File: src/rtl/f11_svc_pkg.sv
// Shared constants for the F11 service word: svc bit positions, reset image
// and the packed layout of the synchronized level-input group.
package f11_svc_pkg;

  localparam int unsigned SVC_EVNT = 12;
  localparam int unsigned SVC_IRQ4 = 11;
  localparam int unsigned SVC_IRQ5 = 10;
  localparam int unsigned SVC_IRQ6 = 9;
  localparam int unsigned SVC_IRQ7 = 8;
  localparam int unsigned SVC_ACLO = 7;
  localparam int unsigned SVC_HALT = 5;
  localparam int unsigned SVC_CCE  = 4;
  localparam int unsigned SVC_MMU  = 3;
  localparam int unsigned SVC_PAR  = 2;
  localparam int unsigned SVC_TMO  = 1;
  localparam int unsigned SVC_DCLO = 0;

  localparam logic [15:0] SVC_RESET = 16'h009C;

  typedef struct packed {
    logic [3:0] irq;     // irq[0] = IRQ4 ... irq[3] = IRQ7
    logic       aclo_n;
    logic       dclo_n;
    logic       halt;
    logic       mmu_n;
    logic       par_n;
  } lvl_t;

  localparam int unsigned LVL_W = $bits(lvl_t);

  localparam lvl_t LVL_RESET = '{irq: 4'b0000, aclo_n: 1'b1, dclo_n: 1'b0,
                                 halt: 1'b0, mmu_n: 1'b1, par_n: 1'b1};

endpackage

File: src/rtl/f11_svc_if.sv
// Board-side signal bundle of the service-word block; slave is the block,
// master is whatever drives the board conditions and reads the word.
interface f11_svc_if;

  logic [3:0]  pin_irq;
  logic        pin_evnt;
  logic        pin_aclo_n;
  logic        pin_dclo_n;
  logic        pin_halt;
  logic        pin_mmu_n;
  logic        pin_par_n;
  logic        pin_rply;
  logic        bus_sync;
  logic        evnt_ack;
  logic        tmo_clr;
  logic        pin_cs_n;
  logic        rd_svc;
  logic [15:0] svc;
  logic        ad_oe;

  modport slave (
    input  pin_irq, pin_evnt, pin_aclo_n, pin_dclo_n, pin_halt, pin_mmu_n,
           pin_par_n, pin_rply, bus_sync, evnt_ack, tmo_clr, pin_cs_n, rd_svc,
    output svc, ad_oe
  );

  modport master (
    output pin_irq, pin_evnt, pin_aclo_n, pin_dclo_n, pin_halt, pin_mmu_n,
           pin_par_n, pin_rply, bus_sync, evnt_ack, tmo_clr, pin_cs_n, rd_svc,
    input  svc, ad_oe
  );

endinterface

File: src/rtl/f11_sync.sv
// Multi-bit async-input synchronizer; each bit resets to its own inactive level.
module f11_sync #(
  parameter int unsigned            WIDTH   = 1,
  parameter int unsigned            STAGES  = 2,
  parameter logic [WIDTH-1:0]       RST_VAL = '0
) (
  input  logic             clk,
  input  logic             rst_n,
  input  logic [WIDTH-1:0] din,
  output logic [WIDTH-1:0] dout
);

  logic [STAGES-1:0][WIDTH-1:0] sync_q;
  logic [STAGES-1:0][WIDTH-1:0] sync_d;

  always_comb begin
    sync_d = {sync_q[STAGES-2:0], din};
  end

  always_ff @(posedge clk or negedge rst_n) begin
    if (!rst_n) begin
      sync_q <= {STAGES{RST_VAL}};
    end else begin
      sync_q <= sync_d;
    end
  end

  assign dout = sync_q[STAGES-1];

endmodule

File: src/rtl/f11_svc_word.sv
// F11 external service word: synchronized board conditions, latched event,
// bus timeout and control-chip-error flags, all from registered state.
module f11_svc_word
  import f11_svc_pkg::*;
#(
  parameter int unsigned SYNC_STAGES = 2,
  parameter int unsigned TMO_CYCLES  = 64,
  parameter int unsigned CCE_CYCLES  = 4
) (
  input  logic        pin_clk,
  input  logic        pin_rst_n,
  f11_svc_if.slave    bus
);

  localparam int unsigned TW = $clog2(TMO_CYCLES) + 1;
  localparam int unsigned CW = $clog2(CCE_CYCLES) + 1;
  localparam logic [TW-1:0] TMO_MAX  = TW'(TMO_CYCLES);
  localparam logic [TW-1:0] TMO_LAST = TW'(TMO_CYCLES - 1);
  localparam logic [CW-1:0] CCE_MAX  = CW'(CCE_CYCLES);
  localparam logic [CW-1:0] CCE_LAST = CW'(CCE_CYCLES - 1);

  lvl_t       lvl_in;
  lvl_t       lvl_s;
  logic [1:0] evrp_s;
  logic       evnt_s;
  logic       rply_s;

  assign lvl_in = {bus.pin_irq, bus.pin_aclo_n, bus.pin_dclo_n, bus.pin_halt,
                   bus.pin_mmu_n, bus.pin_par_n};

  f11_sync #(.WIDTH(LVL_W), .STAGES(SYNC_STAGES), .RST_VAL(LVL_RESET)) u_lvl_sync (
    .clk   (pin_clk),
    .rst_n (pin_rst_n),
    .din   (lvl_in),
    .dout  (lvl_s)
  );

  f11_sync #(.WIDTH(2), .STAGES(SYNC_STAGES), .RST_VAL(2'b00)) u_bus_sync (
    .clk   (pin_clk),
    .rst_n (pin_rst_n),
    .din   ({bus.pin_evnt, bus.pin_rply}),
    .dout  (evrp_s)
  );

  assign evnt_s = evrp_s[1];
  assign rply_s = evrp_s[0];

  logic          evnt_prev_q, evnt_prev_d;
  logic          evnt_q, evnt_d;
  logic [TW-1:0] tcnt_q, tcnt_d;
  logic          tmo_q, tmo_d;
  logic [CW-1:0] ccnt_q, ccnt_d;
  logic          cce_n_q, cce_n_d;

  // Each flag is set from a single counter/edge transition, and a set in the
  // same cycle as its clear takes priority.
  always_comb begin
    evnt_prev_d = evnt_s;
    evnt_d      = (evnt_s & ~evnt_prev_q) | (evnt_q & ~bus.evnt_ack);

    tcnt_d = '0;
    tmo_d  = tmo_q & ~bus.tmo_clr;
    if (bus.bus_sync && !rply_s) begin
      tcnt_d = (tcnt_q == TMO_MAX) ? tcnt_q : tcnt_q + TW'(1);
      if (tcnt_q == TMO_LAST) begin
        tmo_d = 1'b1;
      end
    end

    ccnt_d  = '0;
    cce_n_d = cce_n_q;
    if (bus.pin_cs_n) begin
      ccnt_d = (ccnt_q == CCE_MAX) ? ccnt_q : ccnt_q + CW'(1);
      if (ccnt_q == CCE_LAST) begin
        cce_n_d = 1'b0;
      end
    end
  end

  always_ff @(posedge pin_clk or negedge pin_rst_n) begin
    if (!pin_rst_n) begin
      evnt_prev_q <= 1'b0;
      evnt_q      <= 1'b0;
      tcnt_q      <= '0;
      tmo_q       <= 1'b0;
      ccnt_q      <= '0;
      cce_n_q     <= 1'b1;
    end else begin
      evnt_prev_q <= evnt_prev_d;
      evnt_q      <= evnt_d;
      tcnt_q      <= tcnt_d;
      tmo_q       <= tmo_d;
      ccnt_q      <= ccnt_d;
      cce_n_q     <= cce_n_d;
    end
  end

  logic [15:0] svc_w;

  always_comb begin
    svc_w           = '0;
    svc_w[SVC_EVNT] = evnt_q;
    svc_w[SVC_IRQ4] = lvl_s.irq[0];
    svc_w[SVC_IRQ5] = lvl_s.irq[1];
    svc_w[SVC_IRQ6] = lvl_s.irq[2];
    svc_w[SVC_IRQ7] = lvl_s.irq[3];
    svc_w[SVC_ACLO] = lvl_s.aclo_n;
    svc_w[SVC_HALT] = lvl_s.halt;
    svc_w[SVC_CCE]  = cce_n_q;
    svc_w[SVC_MMU]  = lvl_s.mmu_n;
    svc_w[SVC_PAR]  = lvl_s.par_n;
    svc_w[SVC_TMO]  = tmo_q;
    svc_w[SVC_DCLO] = lvl_s.dclo_n;
  end

  assign bus.svc   = svc_w;
  assign bus.ad_oe = bus.rd_svc & pin_rst_n;

endmodule

File: src/flat_wrapper.sv
// flat-port wrapper written by rule: the top's interface ports become plain ports
module f11_svc_word_flat import f11_svc_pkg::*;
#(
  parameter int unsigned SYNC_STAGES = 2,
  parameter int unsigned TMO_CYCLES  = 64,
  parameter int unsigned CCE_CYCLES  = 4
)
  (pin_clk, pin_rst_n, bus_pin_irq, bus_pin_evnt, bus_pin_aclo_n, bus_pin_dclo_n, bus_pin_halt, bus_pin_mmu_n, bus_pin_par_n, bus_pin_rply, bus_bus_sync, bus_evnt_ack, bus_tmo_clr, bus_pin_cs_n, bus_rd_svc, bus_svc, bus_ad_oe);
  f11_svc_if bus_i ();
  input  logic pin_clk;
  input  logic pin_rst_n;
  input wire logic [$bits(bus_i.pin_irq)-1:0] bus_pin_irq;
  input wire logic [$bits(bus_i.pin_evnt)-1:0] bus_pin_evnt;
  input wire logic [$bits(bus_i.pin_aclo_n)-1:0] bus_pin_aclo_n;
  input wire logic [$bits(bus_i.pin_dclo_n)-1:0] bus_pin_dclo_n;
  input wire logic [$bits(bus_i.pin_halt)-1:0] bus_pin_halt;
  input wire logic [$bits(bus_i.pin_mmu_n)-1:0] bus_pin_mmu_n;
  input wire logic [$bits(bus_i.pin_par_n)-1:0] bus_pin_par_n;
  input wire logic [$bits(bus_i.pin_rply)-1:0] bus_pin_rply;
  input wire logic [$bits(bus_i.bus_sync)-1:0] bus_bus_sync;
  input wire logic [$bits(bus_i.evnt_ack)-1:0] bus_evnt_ack;
  input wire logic [$bits(bus_i.tmo_clr)-1:0] bus_tmo_clr;
  input wire logic [$bits(bus_i.pin_cs_n)-1:0] bus_pin_cs_n;
  input wire logic [$bits(bus_i.rd_svc)-1:0] bus_rd_svc;
  output wire logic [$bits(bus_i.svc)-1:0] bus_svc;
  output wire logic [$bits(bus_i.ad_oe)-1:0] bus_ad_oe;
  assign bus_i.pin_irq = bus_pin_irq;
  assign bus_i.pin_evnt = bus_pin_evnt;
  assign bus_i.pin_aclo_n = bus_pin_aclo_n;
  assign bus_i.pin_dclo_n = bus_pin_dclo_n;
  assign bus_i.pin_halt = bus_pin_halt;
  assign bus_i.pin_mmu_n = bus_pin_mmu_n;
  assign bus_i.pin_par_n = bus_pin_par_n;
  assign bus_i.pin_rply = bus_pin_rply;
  assign bus_i.bus_sync = bus_bus_sync;
  assign bus_i.evnt_ack = bus_evnt_ack;
  assign bus_i.tmo_clr = bus_tmo_clr;
  assign bus_i.pin_cs_n = bus_pin_cs_n;
  assign bus_i.rd_svc = bus_rd_svc;
  assign bus_svc = bus_i.svc;
  assign bus_ad_oe = bus_i.ad_oe;
  f11_svc_word #(.SYNC_STAGES(SYNC_STAGES), .TMO_CYCLES(TMO_CYCLES), .CCE_CYCLES(CCE_CYCLES)) u_core (.pin_clk(pin_clk), .pin_rst_n(pin_rst_n), .bus(bus_i));
endmodule
File: config.mk
export PLATFORM = asap7
export DESIGN_NAME = f11_svc_word_flat
export DESIGN_NICKNAME = d
export VERILOG_FILES = /design/src/rtl/f11_svc_pkg.sv /design/src/rtl/f11_svc_if.sv /design/src/rtl/f11_sync.sv /design/src/rtl/f11_svc_word.sv /design/src/flat_wrapper.sv
export SDC_FILE = /design/constraint.sdc
export NUM_CORES = 1
export LEC_CHECK = 0
export ABC_AREA = 1
export BUFFER_PORTS_ARGS = -buffer_cell BUFx4_ASAP7_75t_R
export CORE_UTILIZATION = 49
export CORNER = BC
export CTS_BUF_LIST = BUFx4_ASAP7_75t_R BUFx8_ASAP7_75t_R BUFx16f_ASAP7_75t_R
export CTS_CLUSTER_SIZE = 40
export DETAILED_ROUTE_END_ITERATION = 10
export HOLD_SLACK_MARGIN = 10.0
export PLACE_DENSITY_LB_ADDON = 0.05
export SYNTH_ARGS = -nofsm -noshare
export SYNTH_HDL_FRONTEND = slang
export SYNTH_SLANG_ARGS = --single-unit
File: constraint.sdc
# times in ps, capacitances in fF
create_clock -name pin_clk -period 145 [get_ports pin_clk]
set_input_delay 29 -clock pin_clk [delete_from_list [all_inputs] [get_ports pin_clk]]
set_output_delay 29 -clock pin_clk [all_outputs]
set_load 1 [all_outputs]
==> impl_metrics.ini, run 1 <==
[setup_path]
slowest_stage = DFFASRHQNx1
endpoint = bus_svc[4]
r2r_cells = 5
crit_path_end_kind = output pin
cp.required_ps = 116
cp.arrival_ps = 112
crit_buf_inv = 2
path_delay_family = flip-flops
reg2reg_setup_slack_ps = 7
reg2reg_from = u_core.tcnt_q[0]
cp_num_cells = 2
r2r-end = u_core.tcnt_q[5]
cpPeakStageDelay_ps = 47
crit_start = u_core.cce_n_q
crit_path_cell_trace = INVx1 -> BUFx4f
path_max_fanout = 2
start_kind = register
criticalPathCategory = register to output pin

[power_and_ir_drop]
power_w = 0.0006441
peakVddDrop_v = 0.006530
intPower_w = 0.0004668
seqPwrFrac = 0.473
p_clk_frac = 0.381
p_sw_w = 0.0001773
powerDensity_nw_per_um2 = 22830
p_comb_frac = 0.146
p_sw_frac = 0.2752
leakage_nw = 11.94

[finish]
drive_gt1_frac = 0.3879
final_cells = 260
areaGrowthSynthToFinish_pct = 44.19
num_antenna_cells = 0
final_cell_area_sq_um = 28.21
final_nets = 231
fillers = 196
multi_input_area_sq_um = 3.907
finish.utilization = 0.7253
seq_area_sq_um = 13.65

[route]
first_pass_iters = 2
vias = 1202
routedWlPerCell_microns = 1.154
viasPerCell = 4.623
first_iter_violations = 18
wl_microns = 300
drc = 0
ant_nets = 0

[cts]
tritoncts = built
htreeDepth = 2
cts_buffers = 5
clock-sinks = 36
cts.clk_slew.worst_paths_ps = 16
clkLatencyLatePin_ps = 41
clk_path_buf_depth = 2
cts-root-buf = BUFx4

[floorplan]
core_sq_um = 38.90
die_y_microns = 8.319
start_util = 0.5030
ioPinCount = 35
row_count = 23
fp.dieW_microns = 8.319
die_area_sq_um = 69.21

[place]
post-dp-hpwl_microns = 221.5
routabilityCongestion = 0.5254
portBuffers = 30
dp.cells = 225
placed_area_sq_um = 25.38
pre_cts_slack_ps = 6.627

[sta]
relSlewSlack = 0.7092
worst_slack_ps = 4.126
rsz0062_at_grt = true
fmax_ghz = 7.099
final-setup-viol-count = 0
tightestPinTransition_ps = 93.05
finalCritPeriodShare = 0.9715
min_period_ps = 140.9
maxSlewViolCount = 0
hold_viol = 0
clock_skew_ps = 1.907

[logic_synthesis]
netlist.area_leader.share = 0.6975
ys_ff_latch = 36
ys.flop_type = DFFASRHQNx1
yosysWarnings = 1
ys_seq_area_frac = 0.6975
async_flop_share = 1.000
yosysTopAreaCell = DFFASRHQNx1
synth_area_leaders = DFFASRHQNx1, INVx1, AND3x1
postSynthAreaPerCell_sq_um = 0.1701
synth_most_common_cell = DFFASRHQNx1
syn_inst = 115
synth_area_sq_um = 19.57
yosys-top-cells-count = DFFASRHQNx1, INVx1, BUFx2
yosys.cell_types.count = 21

[global_routing]
grt_max_degree = 37
gr-total-overflow = 0
grt_use_total = 0.06212
grt_pass1_wl_microns = 511
grt_pass1_vias = 1217

[flow_run]
max_cap_violations = 0

[worst_hold_path]
hp-class = input port to register

[outcome]
status = finished, final reports clean
==> power by group through the flow <==
stage	Sequential (W)	Combinational, W	Clock, W
after floorplan	0.000311	0.0000391	0
after global placement	0.000311	0.0000763	0
after detailed placement	0.000312	0.0000774	0
after CTS	0.000305	0.0000921	0.000250
after global routing	0.000305	0.0000990	0.000262
final	0.000304	0.0000939	0.000246
==> cells by family after synthesis <==
kind of cell / share of synthesized area
AO/OA/AOI/OAI: 0.06855
buffers and inverters: 0.09836
flip-flops: 0.6975
other: 0.004471
AND/OR/NAND/NOR: 0.1311
==> repair_timing <==
action,CTS,global route
endpoints found under the hold margin,14,0
hold buffers,25,0
resized for setup,0,1
setup buffers,0,2
endpoints found under the setup margin,0,3
==> routing by layer <==
layer | wire (microns) | track usage | part of all wire | vias to the layer above
M4 | 28 | 0.03902 | 0.093 | 19
M1 | - | - | - | 479
M3 | 163 | 0.1344 | 0.54 | 53
M2 | 90 | 0.09858 | 0.30 | 651
M7 | 0 | 0 | 0 | -
M5 | 17 | 0.03395 | 0.057 | 0
M6 | 0 | 0 | 0 | 0
==> stage by stage <==
| stage | hold slack, ps | TNS [ps] |
|---|---|---|
| 6_report | 11.38 | 0 |
| 5_1_grt | 10.80 | -0.3094 |
| 4_1_cts | 11.15 | 0 |
| 3_5_place_dp | 31.05 | 0 |
| 3_3_place_gp | 30.88 | 0 |
| 2_1_floorplan | 3.208 | 0 |
==> worst reg2reg max path, delay by kind of cell, from the launching register on <==
kind	cells	stage delay [ps]
flops	1	52
simple gates	5	73
==> sequential cells by signal (all words and copies together), names as in the netlist, 2 cells and up <==
signal / cells
u_core.u_bus_sync.sync_d: 2
u_core.u_bus_sync.dout: 2
u_core.ccnt_q: 3
u_core.u_lvl_sync.sync_d: 9
u_core.u_lvl_sync.dout: 9
u_core.tcnt_q: 7
==> final cells by class <==
| class | instances | share of cell area |
|---|---|---|
| Clock buffer | 7 | 0.02532 |
| Clock inverter | 1 | 0.003618 |
| Inverter | 32 | 0.05013 |
| Multi-Input combinational cell | 38 | 0.1385 |
| Sequential cell | 36 | 0.4837 |
| Tap cell | 46 | 0.04755 |
| Tie cell | 40 | 0.06202 |
| Timing Repair Buffer | 60 | 0.1891 |
==> how the worst min path moves through the flow <==
stage	depth (start not counted)	start	to
after detailed placement	1	u_core.u_bus_sync.sync_d[2]	u_core.u_bus_sync.dout[0]
after CTS	3	bus_tmo_clr	u_core.tmo_q
final	3	bus_tmo_clr	u_core.tmo_q
after global routing	3	bus_tmo_clr	u_core.tmo_q
after global placement	1	u_core.u_lvl_sync.sync_d[11]	u_core.u_lvl_sync.dout[2]
after floorplan	0	pin_rst_n	u_core.cce_n_q
==> cells in the final DEF (no fill, tap or decap), types with 2 or more instances in the layout <==
cell         Yosys  final
BUFx3            0      5
OAI21x1          2      2
BUFx4            0     36
INVx1           31     31
NOR2x1           5      5
AND2x2           4      4
AOI21x1          4      4
BUFx2            7     25
NAND2x1          5      5
OA21x2           2      2
TIELOx1          1      4
NOR2x2           3      3
DFFASRHQNx1     36     36
AND3x1           6      6
TIEHIx1          1     36
No activity file was read; power rests on OpenSTA's default activity.
==> inputs of run 2 (changes only) <==
--- a/config.mk
+++ b/config.mk
@@ -6,12 +6,12 @@
 export NUM_CORES = 1
 export LEC_CHECK = 0
 export ABC_AREA = 1
-export BUFFER_PORTS_ARGS = -buffer_cell BUFx4_ASAP7_75t_R
 export CORE_UTILIZATION = 49
 export CORNER = BC
 export CTS_BUF_LIST = BUFx4_ASAP7_75t_R BUFx8_ASAP7_75t_R BUFx16f_ASAP7_75t_R
 export CTS_CLUSTER_SIZE = 40
 export DETAILED_ROUTE_END_ITERATION = 10
+export DONT_BUFFER_PORTS = 1
 export HOLD_SLACK_MARGIN = 10.0
 export PLACE_DENSITY_LB_ADDON = 0.05
 export SYNTH_ARGS = -nofsm -noshare
==> run 2 against run 1 <==
Against the previous run: sequential share of layout area increased by 2.1 points; core utilization fell by 3.0 points; largest power group unchanged; fmax grew 1.2%; largest cell class unchanged; sequential power is essentially flat; critical endpoint is now u_core.tcnt_q[5]; worst setup slack gained 1.7 ps; count of clock-buffer cells in the layout is 1 lower; sequential cell count stayed put; worst hold slack gained 2.5 ps; clock power is 7% lower; total power down 4.8%; wire length fell by 0.67%; die area unchanged.
==> impl_metrics.ini, run 2 (synthesis gave the netlist of run 1 again) <==
[outcome]
status = finished, final reports clean

[place]
portBuffers = 0
placed_area_sq_um = 22.23
dp.cells = 194
routabilityCongestion = 0.5116
post-dp-hpwl_microns = 193.5

[global_routing]
grt_pass1_wl_microns = 515
grt_use_total = 0.06152
gr-total-overflow = 0
grt_max_degree = 37
grt_pass1_vias = 1229

[power_and_ir_drop]
powerDensity_nw_per_um2 = 22660
p_sw_w = 0.0001764
p_sw_frac = 0.2877
p_comb_frac = 0.129
seqPwrFrac = 0.497
p_clk_frac = 0.374
leakage_nw = 10.62
peakVddDrop_v = 0.005796
intPower_w = 0.0004368

[finish]
drive_gt1_frac = 0.3821
final_cells = 258
finish.utilization = 0.6957
areaGrowthSynthToFinish_pct = 38.30
layout_common_cells = BUFx2, DFFASRHQNx1, TIEHIx1
fillers = 187
final_cell_area_sq_um = 27.06
num_antenna_cells = 0
layout_commonest_cell = BUFx2
final_nets = 229

[cts]
clkLatencyLatePin_ps = 41
cts.clk_slew.worst_paths_ps = 16
clk_path_buf_depth = 2
postCtsSetupRepairBufs = 0
tritoncts = built
cts_buffers = 5
clock-sinks = 36
cts-root-buf = BUFx4
htreeDepth = 2

[route]
wl_microns = 298
drc = 0
viasPerCell = 4.554
first_pass_iters = 4
vias = 1175
first_iter_violations = 27
ant_nets = 0
routedWlPerCell_microns = 1.155

[setup_path]
crit_path_cell_trace = NOR2x2 -> NAND2x2 -> NOR2x2 -> NOR2x1 -> AND2x4
crit_buf_inv = 0
start_kind = register
cp.required_ps = 174
cp.arrival_ps = 169
crit_start = u_core.tcnt_q[0]
crit_path_end_kind = register
path_delay_family = simple AND/OR/NAND/NOR gates
reg2reg_from = u_core.tcnt_q[0]
criticalPathCategory = register to register
slowest_stage = DFFASRHQNx1
crit_top_cell = NOR2x2
cpPeakStageDelay_ps = 53
path_max_fanout = 6

[sta]
finalCritPeriodShare = 0.9596
relSlewSlack = 0.6150
tightestPinTransition_ps = 123.2
clock_skew_ps = 1.703
rsz0062_at_grt = false
final-setup-viol-count = 0
fin_setup_tns_ps = 0
min_period_ps = 139.1
hold_viol = 0
hold_slack_ps = 13.92
fmax_ghz = 7.187
maxSlewViolCount = 0

[floorplan]
ioPinCount = 35
core_sq_um = 38.90
row_count = 23
die_area_sq_um = 69.21
fp.dieW_microns = 8.319
die_y_microns = 8.319
start_util = 0.5030

[worst_hold_path]
hp-class = input port to register
worstHoldStart = bus_pin_cs_n

[flow_run]
max_cap_violations = 0
## run 2: cell count changes in the layout (fill, tap and decap cells not counted)
| cell | change |
|---|---|
| BUFx2 | +31 |
| BUFx4f | -1 |
| INVx2 | +1 |
| BUFx3 | -3 |
| BUFx4 | -30 |
| INVx3 | +1 |
| INVx5 | -1 |
## run 2: worst reg2reg max path, delay by kind of cell (launching register included)
family        cells  stage delay [ps]
flops             1               53
simple gates      5               75
## run 2: what timing repair did
action | in CTS | in global routing
gates resized for setup | 0 | 0
hold buffers | 55 | 1
hold endpoints to repair | 58 | 1
## run 2: final timing paths
path                                              to  slack (ps)  cells past startpoint
setup / recovery                    u_core.tcnt_q[5]           6                      5
min in group asynchronous  u_core.u_bus_sync.dout[1]          19                      2
hold reg to reg            u_core.u_lvl_sync.dout[2]          30                      1
setup reg to reg                    u_core.tcnt_q[5]           6                      5
hold / removal                      u_core.ccnt_q[2]          14                      3
max in group asynchronous             u_core.cce_n_q          74                      2
## run 2: metal layers
metal  track usage  routed length (microns)  vias up
M5         0.03267                       17        0
M4         0.03902                       32       21
M3          0.1321                      159       59
M7               0                        0        -
M2         0.09949                       88      620
M6               0                        0        0
M1               -                        -      475
## run 2: power by group through the flow
| stage | clock [W] | sequential [W] | combinational [W] |
|---|---|---|---|
| 2_1_floorplan | 0 | 0.000311 | 0.0000391 |
| 3_3_place_gp | 0 | 0.000311 | 0.0000350 |
| 3_5_place_dp | 0 | 0.000312 | 0.0000354 |
| 4_1_cts | 0.000231 | 0.000305 | 0.0000772 |
| 5_1_grt | 0.000242 | 0.000306 | 0.0000839 |
| 6_report | 0.000229 | 0.000305 | 0.0000789 |
## run 2: area by class of cell
cell class / instances / area, sq um / share of cell area
Inverter: 32 / 1.414 / 0.05226
Multi-Input combinational cell: 38 / 3.907 / 0.1444
Clock buffer: 6 / 0.6124 / 0.02263
Sequential cell: 36 / 13.65 / 0.5043
Clock inverter: 2 / 0.1312 / 0.004849
Tap cell: 46 / 1.341 / 0.04957
Timing Repair Buffer: 58 / 4.257 / 0.1573
Tie cell: 40 / 1.750 / 0.06466
## run 2: through the flow
stage          total power [W]  worst slack, ps
2_1_floorplan        0.0003496            12.47
4_1_cts              0.0006135            5.610
5_1_grt              0.0006322           0.1623
3_5_place_dp         0.0003471            5.580
6_report             0.0006132            5.864
3_3_place_gp         0.0003461            10.04
